===== src/rtl/fifo_word_packer.sv =====
// Packs LANES consecutive entries from a 1-cycle-latency FIFO into one little-endian word.
// Full words leave LANES+2 cycles after the first read. A partial word is flushed after TIMEOUT idle cycles. The held word stalls all reads until it is accepted.
module fifo_word_packer #(
    parameter int WIDTH   = 8,
    parameter int LANES   = 4,
    parameter int TIMEOUT = 8
) (
    input  logic                   clk,
    input  logic                   rst,
    input  logic [WIDTH-1:0]       fifo_dout,
    input  logic                   fifo_empty,
    output logic                   fifo_rd_en,
    output logic [LANES*WIDTH-1:0] m_data,
    output logic [$clog2(LANES):0] m_bytes,
    output logic                   m_valid,
    input  logic                   m_ready
);

    localparam int CW = $clog2(LANES) + 1;
    localparam int IW = $clog2(TIMEOUT + 1);

    typedef enum logic {
        COLLECT = 1'b0,
        EMIT    = 1'b1
    } state_t;

    state_t                 state;
    state_t                 state_nxt;
    logic                   pend;
    logic [CW-1:0]          lane_cnt;
    logic [IW-1:0]          idle_cnt;
    logic [LANES*WIDTH-1:0] lanes;
    logic [CW:0]            inflight;
    logic                   last_lane;
    logic                   idle_inc;
    logic                   timeout;
    logic                   accept;

    // Lanes already filled plus the read still in flight bound how many more reads fit.
    assign inflight  = {1'b0, lane_cnt} + {{CW{1'b0}}, pend};
    assign last_lane = pend && (lane_cnt == CW'(LANES - 1));
    assign idle_inc  = (state == COLLECT) && (lane_cnt != '0) && !pend && fifo_empty;
    assign timeout   = idle_inc && (idle_cnt == IW'(TIMEOUT - 1));
    assign accept    = (state == EMIT) && m_ready;

    always_comb begin
        state_nxt  = state;
        fifo_rd_en = 1'b0;
        case (state)
            COLLECT: begin
                fifo_rd_en = !rst && !fifo_empty && (inflight < (CW+1)'(LANES));
                if (last_lane || timeout) begin
                    state_nxt = EMIT;
                end
            end
            EMIT: begin
                if (m_ready) begin
                    state_nxt = COLLECT;
                end
            end
            default: state_nxt = COLLECT;
        endcase
    end

    always_ff @(posedge clk or posedge rst) begin
        if (rst) begin
            state <= COLLECT;
        end else begin
            state <= state_nxt;
        end
    end

    always_ff @(posedge clk or posedge rst) begin
        if (rst) begin
            pend     <= 1'b0;
            lane_cnt <= '0;
            idle_cnt <= '0;
            lanes    <= '0;
        end else begin
            pend <= fifo_rd_en;
            if (accept) begin
                lanes    <= '0;
                lane_cnt <= '0;
                idle_cnt <= '0;
            end else begin
                if (pend) begin
                    for (int k = 0; k < LANES; k++) begin
                        if (lane_cnt == CW'(k)) begin
                            lanes[k*WIDTH +: WIDTH] <= fifo_dout;
                        end
                    end
                    lane_cnt <= lane_cnt + CW'(1);
                end
                if (pend || (lane_cnt == '0)) begin
                    idle_cnt <= '0;
                end else if (idle_inc) begin
                    idle_cnt <= idle_cnt + IW'(1);
                end
            end
        end
    end

    // Unfilled lanes stay zero because every lane is cleared on acceptance and reset.
    assign m_valid = (state == EMIT);
    assign m_data  = lanes;
    assign m_bytes = lane_cnt;

endmodule


===== config.mk =====
export PLATFORM = ihp-sg13g2
export DESIGN_NAME = fifo_word_packer
export DESIGN_NICKNAME = d
export VERILOG_FILES = /design/src/rtl/fifo_word_packer.sv
export SDC_FILE = /design/constraint.sdc
export NUM_CORES = 1
export LEC_CHECK = 0
export BUFFER_PORTS_ARGS = -buffer_cell sg13g2_buf_4
export CORE_MARGIN = 20
export CORE_UTILIZATION = 54
export CTS_BUF_LIST = sg13g2_buf_4 sg13g2_buf_8
export DETAILED_ROUTE_END_ITERATION = 10
export PLACE_DENSITY = 0.85
export SETUP_SLACK_MARGIN = 0.4
export SLEW_MARGIN = 20
export SYNTH_ARGS = -nofsm -noshare
export SYNTH_HDL_FRONTEND = slang
export SYNTH_SLANG_ARGS = --single-unit

===== constraint.sdc =====
create_clock -name clk -period 1.2 [get_ports clk]
set_clock_uncertainty 0.1 [all_clocks]
set_input_delay 0.12 -clock clk [delete_from_list [all_inputs] [get_ports clk]]
set_output_delay 0.12 -clock clk [all_outputs]
set_load 0.01 [all_outputs]

**Yosys cells after proc, flatten, opt, wreduce, memory -nomap -nowiden**

Cells that the tools add are included.

- Input bits: 12
- Word-level logic and storage cells: 57
- Output and inout port bits: 37
- Register bits: 41

- Add/subtract/negate cells: 3
- Reductions and logical operators: 25
- Bitwise gates (word level): 1
- Equal/unequal tests: 4
- Muxes and demuxes: 15
- Magnitude comparators: 1

Operator list:

| kind | count |
|---|---|
| 32-bit two-way mux | 2 |
| 8-bit two-way mux | 4 |
| 4-bit two-way mux | 3 |
| 2-bit nonzero test | 5 |
| 1-bit logical AND | 8 |
| 2-bit AND reduction | 4 |
| 3-bit by 2-bit equality test with 1-bit output (second input constant) | 2 |
| 3-bit two-way mux | 2 |
| 3-bit nonzero test | 2 |
| 3-bit by 1-bit adder with 4-bit output | 1 |
| 4-bit by 1-bit adder with 4-bit output (second input constant) | 1 |
| 4-bit by 3-bit equality test with 1-bit output (second input constant) | 1 |
| 4-bit by 3-bit < comparator with 1-bit output (second input constant) | 1 |
| 3-bit by 1-bit adder with 3-bit output (second input constant) | 1 |
| 3-bit by 1-bit equality test with 1-bit output (second input constant) | 1 |
| 1-bit zero test | 3 |
| 3-bit zero test | 1 |
| 1-bit two-way mux | 3 |
| 1-bit logical OR | 2 |
| 1-bit one-hot mux with 2 select lines | 1 |
| 1-bit inverter | 1 |

**Depth between registers and ports, before layout**

Gate-level depths: netlist (run 1).

- Word-level depth: 8
- Mapped depth: 6
- Mapped depth without buffers: 4

**Worst setup path before layout (run 1)**

No wires, ideal clock.

- Path type: register to register
- From: register pend
- To: register lanes[16], in the netlist m_data[16]
- Library setup time: 117 ps
- Clock period less this slack: 973 ps
- Setup slack: 227 ps
- Required time: 983 ps
- Buffers on the path: 1
- Stages on the path, launching flop included: 6
- Data arrival time: 756 ps
- Cells stage by stage: dfrbpq_1 -> nor2b_2 -> nand3b_1 -> buf_4 -> mux2_1 -> and2_1

- Word-level cells in the longest chain between the ends: 2

RTL lines:

| element | line | RTL |
|---|---|---|
| start: declaration | 29 | `logic pend;` |
| start signal: assignment | 80 | `pend <= fifo_rd_en;` |
| 2-bit nonzero test (no source line) | -- |  |
| 2-bit AND reduction (no source line) | -- |  |
| end signal: indexed assignment | 89 | `lanes[k*WIDTH +: WIDTH] <= fifo_dout;` |
| end: declaration | 32 | `logic [LANES*WIDTH-1:0] lanes;` |

Every way passes these cells.
A chain may end at the register's enable or synchronous reset.

**Final worst setup path (run 1)**

- From: register lane_cnt[0], in the netlist m_bytes[0]
- To: register lanes[27], in the netlist m_data[27]

- Word-level cells in the longest chain between the ends: 3

RTL lines:

| element | line | RTL |
|---|---|---|
| start: declaration | 30 | `logic [CW-1:0] lane_cnt;` |
| start signal: assignment | 92 | `lane_cnt <= lane_cnt + CW'(1);` |
| 3-bit by 2-bit equality test with 1-bit output | 88 | `if (lane_cnt == CW'(k)) begin` |
| 2-bit nonzero test (no source line) | -- |  |
| 2-bit AND reduction (no source line) | -- |  |

Every way passes these cells.

==> metrics.md, run 1 <==
| Metric | Value |
|---|---|
| Status | completed |
| Syn Inst Count | 175 |
| Layout cell share with drive strength beyond 1 | 43.4% |
| Detailed Place HPWL | 5570 um |
| CP Buf/Inv Count | 3 |
| Initial DRC count | 199 |
| Diodes inserted | 0 |
| #FFs+latches synth | 41 |
| WP data required | 1190 ps |
| Placed cell area | 0.00407 sq mm |
| CP arrival | 1150 ps |
| Max-fanout violation count | 0 |
| Hold Path Class | in2async |
| Drt total wl | 10200 um |
| Top cell type by total area after synthesis | dfrbpq_1 |
| Number of port buffers | 48 |
| Fin area | 0.00494 sq mm |
| Vias/cell | 6.67 |
| CP Cell Sequence | nand3_1 > buf_1 > buf_2 > nor2_2 > buf_8 > nand2_1 > a21oi_1 |
| Lkg Pwr | 95.7 nW |
| GPL Wtd Cong | 0.521 |
| Worst path top cell family by delay | simple AND/OR/NAND/NOR gates |
| CTS tree | done |
| Period utilization | 97.3% |
| Fin util | 89.0% |
| Mean Syn Cell Area | 18.6 sq um |
| Ports | 49 |
| Synth cell types | 24 |
| P&R area growth vs syn | 51.3% |
| CP Capture Type | register |
| Largest net degree at the start of global routing | 9 |
| Max frequency | 857 MHz |
| Post-layout net count | 297 |
| Slew Limit Fails | 0 |
| Startpoint types | register |
| DR vias | 1935 |
| Maxcap violations | 0 |
| Crit path time final | 1170 ps |
| Core ar. | 0.00555 sq mm |
| Crit-path max cell delay | 220 ps |
| Post-Place Setup Slack | 104 ps |
| Synth area leaders | dfrbpq_1 (62%), nand2_1 (12%), a21oi_1 (5.0%) |
| Post-synthesis cell area | 0.00326 sq mm |
| Die ar. | 0.0139 sq mm |
| FF+latch area | 0.00202 sq mm |
| Setup CP Type | reg2reg |
| Row Count | 19 |
| Setup slack after layout | 32.5 ps |
| Critical-path top delay cell | dfrbpq_2 |
| Maximum vdd drop | 0.00915 V |
| Root Buffer | buf_4 |
| Skew-Pair Late Insertion Delay | 230 ps |
| Final Hold Viols | 0 |
| Setup-failing EPs final | 0 |
| Die W | 118 um |
| Deepest clock path buffer count | 2 |
| Worst slew margin | 90.4% |
| Initial core utilization | 58.8% |
| Taps Inserted | 0 |
| Number of global-route vias before repair | 1744 |
| Fillers | 142 |
| First-pass iteration count of the detailed router | 4 |
| Post-Syn Nets | 187 |
| Yosys top cell area share | 61.6% |
| GRT overflow | 0 |
| # DRC | 0 |
| All-layer global routing usage | 8.33% |
| Reg2Reg Setup Slack | 30 ps |
| Num CTS Buffers | 9 |
| Slew @ Worst Pin | 240 ps |
| First-pass GRT wire length | 12600 um |
| Clk sink count | 41 |
| Clk pin slew, worst setup/hold paths | 50 ps |
| Area of the multi-input gates | 0.00128 sq mm |
| Synth Warn # | 1 |
| Register area share after synthesis | 61.6% |
| CP Max Fanout | 8 |
| Die height | 118 um |
| Routed len/inst | 35.0 um |
| Initial antenna violation count | 0 |
| RSZ-0062 raised after global routing | true |
| # H-tree levels | 3 |
| Power per cell area | 1170 mW/mm^2 |
| ANT nets after route | 0 |
==> cell usage in the layout, fill, tap and decap left out, types with 7 or more instances in the layout <==
| cell type | count |
|---|---|
| nand2_2 | 22 |
| a21oi_1 | 15 |
| buf_1 | 27 |
| o21ai_1 | 10 |
| and2_1 | 8 |
| buf_2 | 9 |
| mux2_1 | 8 |
| dlygate4sd3_1 | 8 |
| inv_1 | 7 |
| dfrbpq_1 | 33 |
| buf_8 | 15 |
| buf_4 | 57 |
| dfrbpq_2 | 8 |
| nand2_1 | 31 |
==> cell type report <==
class	count	area share, %
flip-flops and latches	41	41.0
repair buffers	107	29.5
multi-input cells	125	25.9
clock buffers	9	2.65
clock inverters	7	0.772
inverters	1	0.147
==> flip-flops by register name, summed over array words and instances (netlist names) <==
register	cells
m_data	32
pend	1
m_valid	1
idle_cnt	4
m_bytes	3
==> metal layers <==
layer   track usage (%)  share of wire, %  wire [um]
Metal2             23.0                50       5110
Metal3             11.5                38       3860
Metal4            0.444                12       1170
Metal5                0              0.22         22
==> worst reg2reg max path, stage delays in order (launching register included) <==
cell and delay (ps):
dfrbpq_2 220, nand3_1 120, buf_1 100, buf_2 80, nor2_2 100, buf_8 110
nand2_1 80, a21oi_1 110
==> path summary, 6_finish.rpt <==
path	cells past startpoint	start	to
worst max-delay path	7	m_bytes[0]	m_data[27]
worst min-delay path	2	rst	m_data[18]
worst max register to register	7	m_bytes[0]	m_data[27]
worst min register to register	2	m_data[0]	m_data[0]
max in group asynchronous	4	rst	m_data[1]
min in group clk	4	fifo_empty	pend
==> Yosys cell counts (all sizes together) <==
| library cell | number |
|---|---|
| nor2 | 7 |
| nor3 | 2 |
| o21ai | 10 |
| or3 | 1 |
| inv | 1 |
| xor2 | 3 |
| or2 | 2 |
| and2 | 10 |
| nand4 | 1 |
| a21oi | 19 |
| mux2 | 8 |
| nand3 | 3 |
| xnor2 | 2 |
| nand2 | 53 |
| buf | 8 |
| nor4 | 1 |
| dfrbpq | 41 |
| nand3b | 1 |
| nor2b | 2 |
==> logic make-up after synthesis <==
| kind of cell | synth area share (%) |
|---|---|
| and+or+nand+nor | 20.7 |
| DFF | 61.6 |
| AOI/OAI and AO/OA | 8.23 |
| buffers and inverters | 2.84 |
| muxes | 4.45 |
| xor gates and xnor gates | 2.22 |
==> power by group <==
group          total [mW]  internal, mW  switching (mW)
Combinational        2.15          1.20           0.953
Sequential           3.00          2.68           0.317
Clock               0.639         0.294           0.346
==> metrics by stage <==
stage | total power [mW] | TNS [ps] | hold WS, ps | instances
4_1_cts | 5.36 | 0 | 15.2 | 278
3_3_place_gp | 4.45 | 0 | 174 | 233
5_1_grt | 6.00 | -7.80 | 40.9 | 290
3_5_place_dp | 4.53 | 0 | 178 | 233
6_report | 5.79 | 0 | 49.9 | 290
2_1_floorplan | 3.66 | 0 | 121 | 175
==> what timing repair did <==
item / CTS / global route
gates cloned: 0 / 0
pin swaps: 9 / 15
resized for setup: 19 / 38
setup buffers: 21 / 12
hold endpoints to repair: 24 / 0
hold buffers: 8 / 0
endpoints found under the setup margin: 42 / 48
(Power assumes the default switching activity.)
==> run 2: changes to the inputs <==
- SETUP_SLACK_MARGIN: 0.4 -> 0.15
==> run 2 against run 1 <==
Effect of this change:
- combinational power shrank 14%
- setup slack gained 76 ps
- clock-buffer cell count did not move
- die area unchanged
- first-iteration DRC count decreased by 24%
- sequential share of layout area up 2.2 points
- critical path depth decreased by 1
- non-clock buffer count fell by 9
- routed wire length down 15%
- global-route usage is essentially flat
- fmax increased by 7.0%
- clock power rose by 2%
==> metrics.md, run 2 (synthesis gave the netlist of run 1 again) <==
| Metric | Value |
|---|---|
| Slew @ Worst Pin | 219 ps |
| Period utilization | 91.0% |
| CP Cell Sequence | buf_1 > nand2_2 > nor3_2 > buf_8 > nand2_1 > a21oi_1 |
| Reg2Reg Setup Slack | 110 ps |
| ANT nets after route | 0 |
| First-pass GRT wire length | 12600 um |
| Detailed Place HPWL | 5390 um |
| Post-Place Cells | 235 |
| CP Max Fanout | 8 |
| Worst Setup SP | pend |
| CTS tree | done |
| Setup-failing EPs final | 0 |
| First-pass iteration count of the detailed router | 4 |
| CP arrival | 1080 ps |
| Clk pin slew, worst setup/hold paths | 50 ps |
| Crit-path max cell delay | 210 ps |
| FF+latch area | 0.00202 sq mm |
| P&R area growth vs syn | 43.3% |
| GPL Wtd Cong | 0.504 |
| Worst slew margin | 91.2% |
| DR vias | 1760 |
| Lkg Pwr | 105 nW |
| Area of the multi-input gates | 0.00125 sq mm |
| Routed len/inst | 30.9 um |
| All-layer global routing usage | 8.38% |
| Die W | 118 um |
| Largest net degree at the start of global routing | 9 |
| Num CTS Buffers | 9 |
| CP Capture Type | register |
| Power per cell area | 1160 mW/mm^2 |
| Fillers | 161 |
| Slew Limit Fails | 0 |
| Final Hold Viols | 0 |
| Final hold slack | 76.9 ps |
| RSZ-0062 raised after global routing | true |
| Worst reg2reg endpoint | m_data[11] |
| Setup TNS | 0 ps |
| Commonest non-fill, non-tap cells in the layout | buf_4 (57), nand2_1 (44), dfrbpq_1 (36), buf_1 (28) |
| Hold Path Class | in2reg |
| Max frequency | 916 MHz |
| Crit path time final | 1090 ps |
| Number of port buffers | 48 |
| Placed cell area | 0.00403 sq mm |
| Layout cell share with drive strength beyond 1 | 36.3% |
| WP data required | 1190 ps |
| Initial core utilization | 58.8% |
| Die height | 118 um |
| Post-layout net count | 288 |
| Number of global-route vias before repair | 1727 |
| Maximum vdd drop | 0.0108 V |
| Ports | 49 |
| Worst r2r src | pend |
| Vias/cell | 6.26 |
| Diodes inserted | 0 |
| Critical-path top delay cell | dfrbpq_2 |
| Fin area | 0.00468 sq mm |
| Skew-Pair Late Insertion Delay | 230 ps |
| Total Power | 5.44 mW |
| WHS Path Cells | 4 |
| Deepest clock path buffer count | 2 |
| Largest register FFs | 32 |
| Initial DRC count | 151 |
| GRT overflow | 0 |
| Clk sink count | 41 |
| Initial antenna violation count | 0 |
| Taps Inserted | 0 |
| # DRC | 0 |
| Root Buffer | buf_4 |
| Critical Path Sink | m_data[11] |
| Drt total wl | 8680 um |
| Die ar. | 0.0139 sq mm |
| Max-fanout violation count | 0 |
| Setup CP Type | reg2reg |
| Core ar. | 0.00555 sq mm |
| Maxcap violations | 0 |
| Row Count | 19 |
| Cell Count, Final, Fillers Out | 281 |
| Status | completed |
| # H-tree levels | 3 |
| Startpoint types | register |
| Commonest non-fill, non-tap cell in the layout | buf_4 |
| Worst r2r path cells | 6 |
==> run 2: what timing repair did <==
| item | 4_1_cts | 5_1_grt |
|---|---|---|
| pin swaps | 4 | 12 |
| endpoints found under the hold margin | 23 | 0 |
| setup buffers | 18 | 4 |
| endpoints found under the setup margin | 21 | 34 |
| hold buffers | 8 | 0 |
| gates resized for setup | 8 | 31 |
| gates cloned | 0 | 0 |
==> run 2: stage by stage <==
step | utilization [%] | worst slack (ps)
after detailed placement | 72.5 | 48.3
after CTS | 81.1 | 126
final | 84.2 | 108
after global routing | 84.2 | 63.4
after floorplan | - | 227
after global placement | 72.5 | 147
==> run 2: power by group <==
| part | internal, mW | switching, mW |
|---|---|---|
| registers | 2.67 | 0.273 |
| logic | 1.01 | 0.832 |
| clock network | 0.294 | 0.357 |
| total | 3.97 | 1.46 |
==> run 2: worst min path at each step <==
stage                 startpoint          end  slack, ps
floorplan           fifo_dout[2]   m_data[10]        120
global placement       m_data[3]    m_data[3]        170
detailed placement     m_data[4]    m_data[4]        180
CTS                   fifo_empty  idle_cnt[0]         70
global route          fifo_empty  idle_cnt[0]         80
finish                fifo_empty  idle_cnt[0]         80
==> run 2: layout make-up <==
class | instances | area share (%)
multi-input combinational | 125 | 26.8
sequential | 41 | 43.2
clock buffer | 9 | 2.79
inverter | 1 | 0.155
timing repair buffer | 98 | 26.3
clock inverter | 7 | 0.815
==> run 2: routing by layer <==
metal | wire [um] | global-route usage (%) | part of all wire, % | vias to the layer above
Metal1 | - | - | - | 823
Metal4 | 708 | 0.273 | 8.2 | 2
Metal2 | 4620 | 23.2 | 53 | 830
Metal3 | 3340 | 11.6 | 39 | 105
Metal5 | 13 | 0 | 0.15 | -
==> run 2: worst max-delay path, delay by kind of cell (launching register included) <==
kind / cells / cell delay [ps]
buffers and inverters: 2 / 230
DFF: 1 / 210
and+or+nand+nor: 3 / 300
AOI/OAI and AO/OA: 1 / 120
==> run 3: changes to the inputs <==
- CAP_MARGIN: not set -> 20
- CORE_UTILIZATION: 54 -> 53
- CTS_BUF_LIST: sg13g2_buf_4 sg13g2_buf_8 -> sg13g2_buf_16
- PLACE_DENSITY: 0.85 -> 0.83
==> run 3 against run 2 <==
Effect of this change:
- non-clock buffer count is 17 lower
- sequential share of layout area is 0.19 points higher
- sequential power about the same
- cell area shrank 0.62%
- setup slack gained 59 ps
- die area grew 1.2%
- clock-buffer cell count did not move
- critical path depth fell by 2
- register-to-register slack gained 70 ps
- via count decreased by 12%
- combinational power down 12%
- critical endpoint is now fifo_rd_en
- largest cell class unchanged
==> metrics.md, run 3 (synthesis gave the netlist of run 1 again) <==
| Metric | Value |
|---|---|
| Status | completed |
| Period utilization | 86.1% |
| First-pass iteration count of the detailed router | 4 |
| Total Power | 6.11 mW |
| Reg power frac | 48.2% |
| CP Max Fanout | 7 |
| Detailed Place HPWL | 5160 um |
| Worst r2r path cells | 5 |
| Worst slew margin | 90.4% |
| Vias/cell | 5.86 |
| Ports | 49 |
| Clock power share | 25.4% |
| Combinational share of power | 26.3% |
| Number of global-route vias before repair | 1501 |
| CTS tree | done |
| Diodes inserted | 0 |
| CP Cell Sequence | nand3_1 > or2_1 > and2_1 > buf_4 |
| Slew Limit Fails | 0 |
| WP data required | 980 ps |
| Crit path time final | 1030 ps |
| Deepest clock path buffer count | 2 |
| Worst r2r src | pend |
| P&R area growth vs syn | 42.4% |
| # DRC | 0 |
| ANT nets after route | 0 |
| Largest net degree at the start of global routing | 9 |
| Largest register FFs | 32 |
| Layout cell share with drive strength beyond 1 | 29.9% |
| Drt total wl | 7080 um |
| Fin area | 0.00465 sq mm |
| Taps Inserted | 0 |
| Core ar. | 0.00591 sq mm |
| Startpoint types | register |
| Root Buffer | buf_16 |
| Commonest non-fill, non-tap cells in the layout | nand2_1 (52), buf_4 (49), dfrbpq_1 (38), buf_1 (23), a21oi_1 (18) |
| Die W | 118 um |
| Crit-path max cell delay | 210 ps |
| Maxcap violations | 0 |
| Critical Path Sink | fifo_rd_en |
| Switching fraction of total power | 23.0% |
| All-layer global routing usage | 7.18% |
| Row Count | 20 |
| Final Hold Viols | 0 |
| Setup CP Type | reg2out |
| Clk pin slew, worst setup/hold paths | 20 ps |
| Setup-failing EPs final | 0 |
| Net Switching | 1.40 mW |
| Setup TNS | 0 ps |
| CP arrival | 810 ps |
| # H-tree levels | 3 |
| Skew-Pair Late Insertion Delay | 160 ps |
| Power Internal | 4.70 mW |
| Die ar. | 0.0140 sq mm |
| Placed cell area | 0.00401 sq mm |
| Fillers | 221 |
| Worst reg2reg endpoint | m_data[17] |
| GRT overflow | 0 |
| Initial antenna violation count | 0 |
| Commonest non-fill, non-tap cell in the layout | nand2_1 |
| RSZ-0062 raised after global routing | false |
| First-pass GRT wire length | 10700 um |
| Routed len/inst | 26.8 um |
| DR vias | 1546 |
| Number of port buffers | 48 |
| Maximum vdd drop | 0.0107 V |
| Hold Path Class | in2reg |
| Post-layout net count | 271 |
| CP Capture Type | primary output |
| Area of the multi-input gates | 0.00118 sq mm |
| Max frequency | 968 MHz |
| Power per cell area | 1310 mW/mm^2 |
| Max-fanout violation count | 0 |
| Worst Setup SP | m_bytes[1] |
| WHS Path Cells | 3 |
| Num CTS Buffers | 9 |
| Initial DRC count | 87 |
| Reg2Reg Setup Slack | 180 ps |
| Lkg Pwr | 125 nW |
| Die height | 118 um |
| Critical-path top delay cell | dfrbpq_2 |
| Clk sink count | 41 |
| Slew @ Worst Pin | 241 ps |
| GPL Wtd Cong | 0.520 |
| FF+latch area | 0.00201 sq mm |
| Initial core utilization | 55.2% |
run 3: changes by cell type in the layout (fill, tap and decap cells not counted), sizes merged:
cell / before / now
buf: 99 / 90
dlygate4sd3: 8 / 0
run 3: layout make-up:
type / count / share of cell area (%)
Timing Repair Buffer: 81 / 21.6
Multi-Input combinational cell: 125 / 25.3
Inverter: 1 / 0.156
Clock buffer: 9 / 8.79
Clock inverter: 7 / 0.820
Sequential cell: 41 / 43.3
run 3: metrics by stage:
step | hold slack [ps] | std cells | worst slack (ps) | util (%)
5_1_grt | 40.7 | 264 | 130 | 78.6
3_5_place_dp | 181 | 233 | 77.4 | 67.8
2_1_floorplan | 124 | 175 | 227 | -
3_3_place_gp | 174 | 233 | 109 | 67.8
6_report | 50.7 | 264 | 167 | 78.6
4_1_cts | 30.7 | 251 | 130 | 75.7
run 3: power by group through the flow:
stage	Clock, mW	Sequential, mW	Combinational, mW
floorplan	0	2.98	0.593
global placement	0	2.93	1.45
detailed placement	0	2.96	1.50
CTS	1.57	2.96	1.52
global route	1.63	2.99	1.75
finish	1.55	2.95	1.61
run 3: critical path, delay by kind of cell (launching register included):
family / cells / cell delay (ps)
simple gates: 3 / 370
buf+inv: 1 / 80
flops: 1 / 210
run 3: how the worst min path moves through the flow:
stage / from / end / slack [ps]
floorplan: fifo_dout[2] / m_data[10] / 120
global placement: m_data[0] / m_data[0] / 170
detailed placement: m_data[0] / m_data[0] / 180
CTS: fifo_dout[3] / m_data[3] / 30
global route: fifo_dout[3] / m_data[3] / 40
finish: fifo_dout[3] / m_data[3] / 50
run 3: timing repair:
| action | in CTS | in global routing |
|---|---|---|
| hold buffers | 0 | 0 |
| setup buffers | 2 | 13 |
| pin swaps | 1 | 5 |
| resized for setup | 3 | 14 |
| endpoints found under the setup margin | 24 | 35 |
run 3: metal layers:
| metal | GRT usage [%] | wire length, um | vias up |
|---|---|---|---|
| Metal5 | 0 | 0 | - |
| Metal4 | 0 | 275 | 0 |
| Metal3 | 10.3 | 2780 | 37 |
| Metal2 | 19.7 | 4020 | 723 |
| Metal1 | - | - | 786 |
